==> config.mk <==
export PLATFORM = asap7
export DESIGN_NAME = axil_reg_slave
export DESIGN_NICKNAME = d
export VERILOG_FILES = /design/src/rtl/axil_reg_slave.sv
export SDC_FILE = /design/constraint.sdc
export NUM_CORES = 1
export LEC_CHECK = 0
export BUFFER_PORTS_ARGS = -buffer_cell BUFx3_ASAP7_75t_R
export CAP_MARGIN = 20
export CORE_ASPECT_RATIO = 0.9
export CORE_MARGIN = 1
export CORE_UTILIZATION = 50
export CORNER = BC
export CTS_BUF_LIST = BUFx16f_ASAP7_75t_R
export CTS_CLUSTER_DIAMETER = 50
export DETAILED_ROUTE_END_ITERATION = 6
export PLACE_DENSITY = 0.77
export SLEW_MARGIN = 20
export SYNTH_ARGS = -nofsm -noshare
export SYNTH_HDL_FRONTEND = slang
export SYNTH_SLANG_ARGS = --single-unit
==> constraint.sdc <==
# times in ps, capacitances in fF
create_clock -name clk -period 1240 [get_ports clk]
set_clock_uncertainty 15 [all_clocks]
set_input_delay 62 -clock clk [delete_from_list [all_inputs] [get_ports clk]]
set_output_delay 62 -clock clk [all_outputs]
set_load 5 [all_outputs]
==> src/rtl/axil_reg_slave.sv <==
`default_nettype none
// ============================================================================
//  Module      : axil_reg_slave
//  Description : AXI4-Lite slave exposing a bank of REG_COUNT read/write
//                registers of DATA_WIDTH bits each. The write address and
//                write data channels are captured independently into one-deep
//                holding registers. A write commits once both are held and
//                the B channel is free. Reads have one cycle of latency and
//                support back-to-back transfers. The read and write paths are
//                fully independent of each other.
//
//  Ports
//    clk                      : sole clock, rising edge
//    rst                      : asynchronous active-high reset
//    s_axil_aw*               : write address channel (awprot ignored)
//    s_axil_w*                : write data channel with byte strobes
//    s_axil_b*                : write response channel (OKAY / SLVERR)
//    s_axil_ar*               : read address channel (arprot ignored)
//    s_axil_r*                : read data channel (OKAY / SLVERR)
//
//  Revision    : 1.0  initial release
// ============================================================================
module axil_reg_slave #(
   parameter int DATA_WIDTH = 32,
   parameter int ADDR_WIDTH = 16,
   parameter int STRB_WIDTH = DATA_WIDTH / 8,
   parameter int REG_COUNT  = 16
) (
   input  logic                  clk,
   input  logic                  rst,

   // write address channel
   input  logic [ADDR_WIDTH-1:0] s_axil_awaddr,
   input  logic [2:0]            s_axil_awprot,
   input  logic                  s_axil_awvalid,
   output logic                  s_axil_awready,

   // write data channel
   input  logic [DATA_WIDTH-1:0] s_axil_wdata,
   input  logic [STRB_WIDTH-1:0] s_axil_wstrb,
   input  logic                  s_axil_wvalid,
   output logic                  s_axil_wready,

   // write response channel
   output logic [1:0]            s_axil_bresp,
   output logic                  s_axil_bvalid,
   input  logic                  s_axil_bready,

   // read address channel
   input  logic [ADDR_WIDTH-1:0] s_axil_araddr,
   input  logic [2:0]            s_axil_arprot,
   input  logic                  s_axil_arvalid,
   output logic                  s_axil_arready,

   // read data channel
   output logic [DATA_WIDTH-1:0] s_axil_rdata,
   output logic [1:0]            s_axil_rresp,
   output logic                  s_axil_rvalid,
   input  logic                  s_axil_rready
);

   // ------------------------------------------------------------------------
   // Constants
   // ------------------------------------------------------------------------
   localparam int                    c_ADDR_LSB    = $clog2(STRB_WIDTH);
   localparam int                    c_IDX_WIDTH   = $clog2(REG_COUNT);
   localparam logic [ADDR_WIDTH-1:0] c_REG_LIMIT   = ADDR_WIDTH'(REG_COUNT);
   localparam logic [1:0]            c_RESP_OKAY   = 2'b00;
   localparam logic [1:0]            c_RESP_SLVERR = 2'b10;

   // ------------------------------------------------------------------------
   // Register bank
   // ------------------------------------------------------------------------
   logic [DATA_WIDTH-1:0] r_regs [REG_COUNT];

   // ------------------------------------------------------------------------
   // Write path state
   // ------------------------------------------------------------------------
   logic                  r_aw_held;
   logic [ADDR_WIDTH-1:0] r_awaddr;
   logic                  r_w_held;
   logic [DATA_WIDTH-1:0] r_wdata;
   logic [STRB_WIDTH-1:0] r_wstrb;
   logic                  r_bvalid;
   logic [1:0]            r_bresp;

   // ------------------------------------------------------------------------
   // Read path state
   // ------------------------------------------------------------------------
   logic                  r_rvalid;
   logic [DATA_WIDTH-1:0] r_rdata;
   logic [1:0]            r_rresp;

   // ------------------------------------------------------------------------
   // Combinational control
   // ------------------------------------------------------------------------
   logic                   w_aw_fire;
   logic                   w_w_fire;
   logic                   w_commit;
   logic                   w_ar_fire;
   logic                   w_arready;

   logic [ADDR_WIDTH-1:0]  w_aw_word;
   logic                   w_aw_in_range;
   logic [c_IDX_WIDTH-1:0] w_aw_idx;

   logic [ADDR_WIDTH-1:0]  w_ar_word;
   logic                   w_ar_in_range;
   logic [c_IDX_WIDTH-1:0] w_ar_idx;

   logic [DATA_WIDTH-1:0]  w_wmask;

   // Protection attributes carry no meaning for this register file.
   logic                   w_unused_prot;
   assign w_unused_prot = ^{s_axil_awprot, s_axil_arprot};

   // Holding registers are one deep, so ready is simply "slot empty". Both
   // come straight from flops, keeping valid->ready free of any comb path.
   assign w_aw_fire = s_axil_awvalid && !r_aw_held;
   assign w_w_fire  = s_axil_wvalid  && !r_w_held;

   // A write may commit whenever the response slot is empty or is being
   // drained on this very edge.
   assign w_commit  = r_aw_held && r_w_held && (!r_bvalid || s_axil_bready);

   assign w_arready = !r_rvalid || s_axil_rready;
   assign w_ar_fire = s_axil_arvalid && w_arready;

   // Word decode. The in-range test uses the full shifted address so that
   // any set bit above the register index yields SLVERR instead of aliasing.
   assign w_aw_word     = r_awaddr >> c_ADDR_LSB;
   assign w_aw_in_range = (w_aw_word < c_REG_LIMIT);
   assign w_aw_idx      = w_aw_word[c_IDX_WIDTH-1:0];

   assign w_ar_word     = s_axil_araddr >> c_ADDR_LSB;
   assign w_ar_in_range = (w_ar_word < c_REG_LIMIT);
   assign w_ar_idx      = w_ar_word[c_IDX_WIDTH-1:0];

   // Expand byte strobes into a bit mask for the merge below.
   generate
      for (genvar gi = 0; gi < STRB_WIDTH; gi++) begin : g_lane
         assign w_wmask[gi*8 +: 8] = {8{r_wstrb[gi]}};
      end
   endgenerate

   // ------------------------------------------------------------------------
   // Write address / data holding registers
   // ------------------------------------------------------------------------
   always_ff @(posedge clk or posedge rst) begin
      if (rst) begin
         r_aw_held <= 1'b0;
         r_awaddr  <= '0;
      end else if (w_commit) begin
         r_aw_held <= 1'b0;
      end else if (w_aw_fire) begin
         r_aw_held <= 1'b1;
         r_awaddr  <= s_axil_awaddr;
      end
   end

   always_ff @(posedge clk or posedge rst) begin
      if (rst) begin
         r_w_held <= 1'b0;
         r_wdata  <= '0;
         r_wstrb  <= '0;
      end else if (w_commit) begin
         r_w_held <= 1'b0;
      end else if (w_w_fire) begin
         r_w_held <= 1'b1;
         r_wdata  <= s_axil_wdata;
         r_wstrb  <= s_axil_wstrb;
      end
   end

   // ------------------------------------------------------------------------
   // Write response
   // ------------------------------------------------------------------------
   // A commit on the same edge as a B handshake keeps bvalid high and loads
   // the new response, giving back-to-back write responses.
   always_ff @(posedge clk or posedge rst) begin
      if (rst) begin
         r_bvalid <= 1'b0;
         r_bresp  <= c_RESP_OKAY;
      end else if (w_commit) begin
         r_bvalid <= 1'b1;
         r_bresp  <= w_aw_in_range ? c_RESP_OKAY : c_RESP_SLVERR;
      end else if (s_axil_bready) begin
         r_bvalid <= 1'b0;
      end
   end

   // ------------------------------------------------------------------------
   // Register bank update
   // ------------------------------------------------------------------------
   // Non-blocking update means a read sampled on the commit edge still sees
   // the old contents.
   always_ff @(posedge clk or posedge rst) begin
      if (rst) begin
         for (int i = 0; i < REG_COUNT; i++) begin
            r_regs[i] <= '0;
         end
      end else if (w_commit && w_aw_in_range) begin
         r_regs[w_aw_idx] <= (r_regs[w_aw_idx] & ~w_wmask) | (r_wdata & w_wmask);
      end
   end

   // ------------------------------------------------------------------------
   // Read path
   // ------------------------------------------------------------------------
   always_ff @(posedge clk or posedge rst) begin
      if (rst) begin
         r_rvalid <= 1'b0;
         r_rdata  <= '0;
         r_rresp  <= c_RESP_OKAY;
      end else if (w_ar_fire) begin
         r_rvalid <= 1'b1;
         if (w_ar_in_range) begin
            r_rdata <= r_regs[w_ar_idx];
            r_rresp <= c_RESP_OKAY;
         end else begin
            r_rdata <= '0;
            r_rresp <= c_RESP_SLVERR;
         end
      end else if (s_axil_rready) begin
         r_rvalid <= 1'b0;
      end
   end

   // ------------------------------------------------------------------------
   // Outputs
   // ------------------------------------------------------------------------
   assign s_axil_awready = !r_aw_held;
   assign s_axil_wready  = !r_w_held;
   assign s_axil_bvalid  = r_bvalid;
   assign s_axil_bresp   = r_bresp;
   assign s_axil_arready = w_arready;
   assign s_axil_rvalid  = r_rvalid;
   assign s_axil_rdata   = r_rdata;
   assign s_axil_rresp   = r_rresp;

endmodule
`default_nettype wire
==> results.json, run 1 <==
{
  "grt_pass1_wl_um": 21370,
  "place_ws_ps": 765.3,
  "grt_overflow_total": 0,
  "crit_required_ps": 1283,
  "core.rowCount": 118,
  "vias_per_cell": 8.078,
  "ant_nets": 0,
  "async_flop_share_pct": 100.0,
  "ctsResizeCount": 0,
  "period_needed_ps": 493.1,
  "grt_start_max_net_pins": 134,
  "cts_tree": "done",
  "cp-start-kind": "flip-flop",
  "grt_usage_pct": 13.13,
  "gr-usage-m3_pct": 28.43,
  "vias": 42840,
  "min_path_type": "input pin to flip-flop",
  "hold_viol": 0,
  "final_max_slew_viol_count": 0,
  "yosysSeqAreaShare_pct": 39.50,
  "worst_path_largest_cell_delay_ps": 114,
  "setup_viol": 0,
  "synth_top_flop_cell": "DFFASRHQNx1",
  "start_util_pct": 50.64,
  "core_mm2": 0.001137,
  "cts_root_buf": "BUFx16f",
  "avgSynthCellArea_um2": 0.1289,
  "fin_tns_setup_ps": 0,
  "slowest_stage": "INVx2",
  "synthDistinctLibCells": 36,
  "status": "finished, final reports clean",
  "grt_pass1_vias": 37540,
  "crit_chain": "INVx2, AND2x2, AND4x2, BUFx3, AND2x2, AO21x2",
  "critPathArrivalTime_ps": 536,
  "cts_buffers": 31,
  "route.detailed.drc": 0,
  "drt_iter0_drc": 1189,
  "areaGrowthSynthToFinish_pct": 6.720,
  "drive_above_1_share_pct": 35.61,
  "worst-path-max-fanout": 39,
  "powerDensity_mw_per_mm2": 3644,
  "clk_latency_ps": 74,
  "cp-end-kind": "flip-flop",
  "drt-total-wl_um": 14490,
  "rsz0062_at_grt": "false",
  "antennaDiodeCount": 0,
  "dieWidth_um": 37.77,
  "critPathKind": "flip-flop to flip-flop",
  "m4_usage_pct": 2.836,
  "maxCapViolCount": 0,
  "synthesis.instances": 4469,
  "first_pass_iters": 4,
  "post-route-period-util_pct": 39.77,
  "power_mw": 2.239,
  "dieArea_mm2": 0.001292,
  "fin_ws_ps": 746.9,
  "ir_worst_vdd_uv": 2266,
  "htreeDepth": 1,
  "post-dp-hpwl_um": 7998,
  "layout.nets": 5063,
  "use_m2_pct": 30.61,
  "cts.sinks": 600,
  "max_freq_mhz": 2028,
  "postLayoutCoreUtil_pct": 54.04,
  "slew_headroom_pct": 7.147,
  "tightest_slew_ps": 297.1,
  "crit_top_cell": "AND2x2",
  "postCtsSetupRepairBufs": 0,
  "leakage_nw": 373.2,
  "clk_path_buf_depth": 3,
  "synthesis.area_um2": 575.9,
  "num-fill-cells": 5885,
  "path_clk_slew_ps": 17,
  "ios": 122,
  "postSynthRegisterBits": 600,
  "routedWlPerCell_um": 2.731,
  "gp_congestion": 0.5628,
  "io_buffer_count": 109,
  "yosys_warnings": 1,
  "busiest_layer": "M2",
  "die_h_um": 34.20
}
-- power breakdown --
group          total (mW)  leakage [nW]  internal, mW  switching, mW
Sequential          0.717          76.9         0.672         0.0452
Combinational        1.01           285         0.394          0.616
Clock               0.512          11.4         0.239          0.273
Total                2.24           373          1.31          0.934
-- Yosys cell counts (all sizes together), types with 42 or more instances --
cell	n	share of area, %
INV	341	2.6
AO21	642	10
AND2	584	8.9
OR2	61	0.93
NOR2	581	8.8
OR3	42	0.64
BUF	386	5.5
OR4	53	1.0
NAND2	448	6.8
OA211	343	6.9
DFFASRHQN	600	39
OA21	195	3.5
-- metal layers --
metal / wire (um) / vias to the layer above / share of wire [%]
M2: 4666 / 23770 / 32
M6: 2 / 2 / 0.014
M4: 2193 / 251 / 15
M1: - / 15210 / -
M3: 7305 / 3596 / 50
M7: 22 / - / 0.15
M5: 295 / 6 / 2.0
-- cells by family after synthesis --
kind of cell	count (synthesis)	synth area share [%]
AND/OR/NAND/NOR	1792	27.62
AO/OA/AOI/OAI	1348	24.78
buffers and inverters	727	8.087
flip-flops	600	39.50
other	2	0.01519
-- area by class of cell --
cell class	instances	area, um2	area share, %
tie cells	602	26.33	4.285
clock buffers	31	9.944	1.618
inverters	341	15.05	2.448
multi-input cells	3140	302.0	49.14
well taps	296	8.631	1.404
clock inverters	27	1.910	0.3108
flip-flops and latches	600	227.4	37.01
repair buffers	266	23.26	3.784
-- through the flow --
stage          hold WS (ps)  instances  area (um2)
3_3_place_gp          23.30       5129       593.3
6_report              7.575       5303       614.6
4_1_cts               1.303       5301       613.9
3_5_place_dp          23.67       5131       593.9
2_1_floorplan         22.23       5069       602.1
5_1_grt               4.026       5303       614.6
-- critical path, delay by kind of cell (launching register included) --
kind            cells  cell delay, ps
buf+inv             2             158
simple gates        3             147
flops               1              93
compound gates      1              16
-- path summary, 6_finish.rpt --
check	start	endpoint	slack [ps]	cells past startpoint
min reg2reg	s_axil_bresp[1]	s_axil_bresp[1]	24	1
min	s_axil_wdata[26]	r_wdata[26]	8	4
max reg2reg	r_awaddr[3]	r_regs[59]	747	6
max in group asynchronous	rst	r_regs[56]	964	6
min in group asynchronous	rst	r_wdata[3]	16	4
max	r_awaddr[3]	r_regs[59]	747	6
-- flip-flops by register name, summed over array words and instances (netlist names) --
signal         cells
r_regs           512
r_wdata           32
s_axil_rdata      32
r_awaddr          14
r_wstrb            4
r_aw_held          1
r_w_held           1
s_axil_bresp       1
s_axil_bvalid      1
s_axil_rresp       1
s_axil_rvalid      1
-- repair_timing --
item                                   CTS  global route
setup endpoints to repair                0             0
endpoints found under the hold margin   90             0
hold buffers                           112             0
-- cells in the final DEF (no fill, tap or decap), drive strengths merged, types with 42 or more instances in the layout --
master / count
AND2: 584
AO21: 642
NOR2: 581
NAND2: 448
OR4: 53
DFFASRHQN: 600
INV: 368
BUF: 297
OR2: 61
OA211: 343
OA21: 195
TIEHI: 600
OR3: 42
Note: power is estimated with default switching activity, not from simulation.
==> run 2: changes to the inputs <==
ABC_AREA = 1   (was unset)
PLACE_DENSITY = 0.74   (was 0.77)
clock period = 470 ps   (was 1240 ps; I/O delays follow)
==> results.json, run 2 <==
{
  "busiest_layer": "M2",
  "use_m2_pct": 35.09,
  "holdWs_ps": -1.259,
  "critPathArrivalTime_ps": 424,
  "first_pass_iters": 4,
  "yosys.area.top_type_share_pct": 37.71,
  "vias_per_cell": 8.330,
  "period_needed_ps": 389.4,
  "power_frac_comb_pct": 51.3,
  "p_clk_share_pct": 22.3,
  "grt_pass1_vias": 40430,
  "route.detailed.drc": 0,
  "m4_usage_pct": 3.849,
  "synth_top_area_cell": "DFFASRHQNx1",
  "status": "finished, violations left",
  "synth_common_cells": "AOI21x1 (1,292), DFFASRHQNx1 (600), INVx1 (569), NAND2x1 (504), AO21x1 (421)",
  "violations": "negative hold slack",
  "slew_headroom_pct": 14.02,
  "max_freq_mhz": 2568,
  "internal_power_mw": 3.005,
  "yosys_warnings": 1,
  "drt_iter0_drc": 952,
  "maxCapViolCount": 0,
  "cts.sinks": 600,
  "cp-end-kind": "flip-flop",
  "clk_path_buf_depth": 3,
  "postSynthRegisterBits": 600,
  "p_sw_share_pct": 54.47,
  "leakage_nw": 326.7,
  "synthesis.area_um2": 603.1,
  "vias": 46350,
  "cts_root_buf": "BUFx16f",
  "ctsResizeCount": 0,
  "synth_xor_area_share_pct": 0,
  "grt_start_max_net_pins": 94,
  "powerDensity_mw_per_mm2": 10070,
  "gr-usage-m3_pct": 31.05,
  "grt_overflow_total": 0,
  "path_clk_slew_ps": 16,
  "htreeDepth": 2,
  "cp-start-kind": "flip-flop",
  "worst_path_largest_cell_delay_ps": 55,
  "grt_pass1_wl_um": 24580,
  "start_util_pct": 50.50,
  "rsz0062_at_grt": "false",
  "p_sw_mw": 3.595,
  "dieArea_mm2": 0.001349,
  "min_path_type": "input pin to asynchronous set/reset pin",
  "grt_usage_pct": 14.69,
  "crit_top_cell": "AOI21x1",
  "post-route-period-util_pct": 82.86,
  "ctsHoldBuffers": 272,
  "crit_required_ps": 504,
  "top_register": "r_regs",
  "synthDistinctLibCells": 30,
  "crit_chain": "NOR2x1, OA21x2, NAND3x1, NOR2x2, BUFx6f, AOI21x1, AOI21x1",
  "dieWidth_um": 38.61,
  "postCtsSetupRepairBufs": 0,
  "yosysSeqAreaShare_pct": 37.71,
  "layout_commonest_cell": "AOI21x1",
  "areaGrowthSynthToFinish_pct": 8.715,
  "slowest_stage": "NOR2x2",
  "synthesis.instances": 4542,
  "io_buffer_count": 109,
  "critPathKind": "flip-flop to flip-flop",
  "cts_buffers": 34,
  "largest_reg_flops": 512,
  "synth_comb_area_leader": "compound AO/OA/AOI/OAI gates",
  "synth_compound_area_share_pct": 39.96,
  "async_flop_share_pct": 100.0,
  "core.rowCount": 121,
  "post_synth_and_or_nand_nor_area_fraction_pct": 11.74,
  "core_mm2": 0.001194,
  "ir_worst_vdd_uv": 9245,
  "num-fill-cells": 6143,
  "ys_top_cells_by_area": "DFFASRHQNx1 (38%), AOI21x1 (25%), NAND2x1 (7.3%)",
  "antennaDiodeCount": 0,
  "routedWlPerCell_um": 3.016,
  "layout.nets": 5317,
  "pwr-share-seq_pct": 26.4,
  "avgSynthCellArea_um2": 0.1328,
  "final_max_slew_viol_count": 0,
  "setup_viol": 0,
  "post-dp-hpwl_um": 9561,
  "fin_tns_setup_ps": 0,
  "synthAdderAreaFrac_pct": 0,
  "drive_above_1_share_pct": 13.84,
  "power_mw": 6.601,
  "final_cell_mix": "AOI21x1 (1,292), DFFASRHQNx1 (600), TIEHIx1 (600)",
  "worst-path-max-fanout": 84,
  "tightest_slew_ps": 275.1,
  "hold_viol": 1,
  "clk_latency_ps": 66,
  "cts_tree": "done",
  "ios": 122,
  "ant_nets": 0,
  "post-synth-top-count-cell": "AOI21x1",
  "die_h_um": 34.95,
  "synth_top_flop_cell": "DFFASRHQNx1",
  "gp_congestion": 0.5768,
  "drt-total-wl_um": 16780
}
==> run 2: changes by cell type after synthesis, sizes merged, moves of 234 or more <==
cell | before | now
AND2 | 584 | 55
OAI21 | 32 | 266
NOR2 | 581 | 137
OA211 | 343 | 0
AOI21 | 25 | 1292
INV | 341 | 575
==> run 2: power groups by stage <==
stage	clock, mW	combinational, mW	sequential, mW
finish	1.47	3.39	1.74
global route	1.52	3.46	1.75
CTS	1.47	3.32	1.74
detailed placement	0	3.18	1.77
global placement	0	3.16	1.76
floorplan	0	3.05	1.70
==> run 2: logic make-up after synthesis <==
group,after synthesis
other,2
and+or+nand+nor,768
AOI/OAI and AO/OA,2165
DFF,600
buffers and inverters,1007
==> run 2: worst paths after layout <==
| path | slack (ps) | depth (start not counted) | end | from |
|---|---|---|---|---|
| worst max-delay path | 81 | 7 | r_regs[417] | r_aw_held |
| worst min-delay path | -1 | 5 | r_regs[413] | rst |
| worst max register to register | 81 | 7 | r_regs[417] | r_aw_held |
| worst min register to register | 25 | 1 | s_axil_rresp[1] | s_axil_rresp[1] |
| max in group asynchronous | 339 | 5 | r_wdata[0] | rst |
| min in group clk | 5 | 5 | s_axil_rdata[27] | s_axil_araddr[5] |
==> run 2: cell type report <==
cell class	instances	area, um2	area share, %
Multi-Input combinational cell	2933	312.2	47.61
Sequential cell	600	227.4	34.69
Timing Repair Buffer	490	41.73	6.364
Tie cell	602	26.33	4.016
Inverter	575	25.68	3.916
Clock buffer	37	11.87	1.810
Tap cell	303	8.835	1.348
Clock inverter	24	1.604	0.2446
==> run 2: metrics by stage <==
step / utilization [%] / instances / setup WS (ps) / hold slack, ps / area, um2
floorplan: - / 5142 / 50.24 / 4.163 / 629.4
global placement: 52.11 / 5231 / 116.1 / 15.49 / 622.4
detailed placement: 52.11 / 5231 / 114.5 / 16.28 / 622.4
CTS: 54.90 / 5564 / 105.4 / 0.05312 / 655.7
global route: 54.90 / 5564 / 88.91 / 4.190 / 655.7
finish: 54.90 / 5564 / 80.57 / -1.259 / 655.7
==> run 2: critical path, delay by kind of cell, from the launching register on <==
| kind | cells | cell delay [ps] |
|---|---|---|
| buffers and inverters | 1 | 46 |
| AO/OA/AOI/OAI | 3 | 62 |
| flip-flops | 1 | 53 |
| AND/OR/NAND/NOR | 3 | 111 |
==> run 2: metal layers <==
| layer | up-vias | routed length [um] |
|---|---|---|
| M1 | 15740 | - |
| M2 | 26040 | 5208 |
| M3 | 4305 | 8442 |
| M4 | 257 | 2814 |
| M5 | 7 | 301 |
| M6 | 0 | 13 |
| M7 | - | 0 |
==> run 3: changes to the inputs <==
clock period = 360 ps   (was 470 ps; I/O delays follow)
==> results.json, run 3 (synthesis results as in run 2) <==
{
  "status": "finished, final reports clean",
  "dieWidth_um": 38.61,
  "crit_required_ps": 391,
  "setup_viol": 0,
  "clk_path_buf_depth": 3,
  "cts.sinks": 600,
  "critPathArrivalTime_ps": 371,
  "wl_m3_um": 8386,
  "grt_pass1_wl_um": 24610,
  "rsz0062_at_grt": "false",
  "leakage_nw": 336.2,
  "cts_tree": "done",
  "startpoint": "r_awaddr[3]",
  "multi_input_area_um2": 312.2,
  "min_path_type": "input pin to asynchronous set/reset pin",
  "drive_above_1_share_pct": 15.21,
  "cts_root_buf": "BUFx16f",
  "clk_latency_ps": 67,
  "fin_ws_ps": 20.10,
  "vias": 46460,
  "num-fill-cells": 6204,
  "critPathKind": "flip-flop to flip-flop",
  "internal_power_mw": 4.047,
  "place_ws_ps": 43.24,
  "core_mm2": 0.001194,
  "start_util_pct": 50.50,
  "path_clk_slew_ps": 13,
  "ir_worst_vdd_uv": 8390,
  "cts_buffers": 34,
  "top_register": "r_regs",
  "m2Wirelength_um": 5155,
  "drt-total-wl_um": 16670,
  "core.rowCount": 121,
  "dr_wl_m4_um": 2861,
  "grt_pass1_vias": 40950,
  "fin_cells": 5649,
  "first_pass_iters": 4,
  "io_buffer_count": 109,
  "p_sw_mw": 4.688,
  "worst-path-max-fanout": 31,
  "fin_tns_setup_ps": 0,
  "maxCapViolCount": 0,
  "tightest_slew_ps": 229.7,
  "drt_iter0_drc": 921,
  "gp_congestion": 0.5840,
  "power_frac_comb_pct": 53.0,
  "powerDensity_mw_per_mm2": 13140,
  "max_freq_mhz": 2942,
  "antennaDiodeCount": 0,
  "final_cell_mix": "AOI21x1 (1,292), DFFASRHQNx1 (600), TIEHIx1 (600)",
  "r2r-start": "r_awaddr[3]",
  "hold_viol": 0,
  "layout_commonest_cell": "AOI21x1",
  "grt_usage_pct": 14.64,
  "areaGrowthSynthToFinish_pct": 10.22,
  "post-dp-hpwl_um": 10100,
  "grt_overflow_total": 0,
  "ios": 122,
  "die_h_um": 34.95,
  "layout.nets": 5404,
  "register_area_um2": 227.4,
  "route.detailed.drc": 0,
  "routedWlPerCell_um": 2.951,
  "htreeDepth": 2,
  "cp-end-kind": "flip-flop",
  "period_needed_ps": 339.9,
  "p_clk_share_pct": 21.8,
  "vias_per_cell": 8.225,
  "post-route-period-util_pct": 94.42,
  "dp.cells": 5307,
  "dieArea_mm2": 0.001349,
  "grt_start_max_net_pins": 90,
  "postCtsSetupRepairBufs": 0,
  "ant_nets": 0,
  "slew_headroom_pct": 28.21,
  "p_sw_share_pct": 53.67,
  "largest_reg_flops": 512,
  "final_max_slew_viol_count": 0,
  "cp-start-kind": "flip-flop",
  "pwr-share-seq_pct": 25.2
}
==> run 3: changes by cell type in the layout (fill, tap and decap cells not counted), moves of 2 or more <==
cell and change:
BUFx3 +44, BUFx6f +32, INVx2 +2, BUFx2 +11, INVx4 -3
==> run 3: worst max-delay path, stage by stage (launching register included) <==
cell and delay [ps]:
DFFASRHQNx1 47, BUFx6f 27, INVx5 24, BUFx6f 25
AOI21x1 28, OAI21x1 12, NAND3x1 17, OAI21x1 50
AOI21x1 20
==> run 3: metrics by stage <==
stage               instance area [um2]  util, %  hold slack (ps)  power [mW]
CTS                               664.8    55.66          0.06561       8.649
floorplan                         629.4        -           -1.337       6.200
detailed placement                630.9    52.83            10.58       6.613
global placement                  630.9    52.83            10.13       6.590
global route                      664.8    55.66            6.070       8.926
finish                            664.8    55.66            3.235       8.735
==> run 3: final timing paths <==
kind	slack [ps]	end	depth (start not counted)
hold reg to reg	26	s_axil_rresp[1]	1
hold / removal	3	r_regs[58]	6
setup / recovery	20	r_regs[484]	8
max in group asynchronous	243	r_regs[350]	6
setup reg to reg	20	r_regs[484]	8
min in group clk	8	r_wdata[23]	7
==> run 3: repair_timing <==
item | in CTS | in global routing
resized for setup | 0 | 0
hold buffers | 283 | 0
hold endpoints to repair | 443 | 0
==> run 3: per-layer routing <==
layer / global-route usage, % / part of all wire [%] / vias to the layer above
M5: 1.599 / 1.6 / 2
M4: 4.589 / 17 / 234
M3: 30.69 / 50 / 4216
M1: - / - / 15910
M2: 34.63 / 31 / 26100
M7: 0 / 0 / -
M6: 0 / 0.012 / 0
==> run 3: power by group through the flow <==
stage | registers [mW] | logic, mW | clock network, mW
after floorplan | 2.21 | 3.99 | 0
after global placement | 2.24 | 4.35 | 0
after detailed placement | 2.24 | 4.37 | 0
after CTS | 2.20 | 4.55 | 1.90
after global routing | 2.21 | 4.74 | 1.97
final | 2.20 | 4.63 | 1.91
==> run 3: area by class of cell <==
| cell class | count | share of cell area [%] |
|---|---|---|
| Multi-Input combinational cell | 2933 | 46.96 |
| Sequential cell | 600 | 34.21 |
| Timing Repair Buffer | 577 | 7.678 |
| Tie cell | 602 | 3.961 |
| Inverter | 575 | 3.867 |
| Clock buffer | 37 | 1.785 |
| Tap cell | 303 | 1.329 |
| Clock inverter | 22 | 0.2040 |
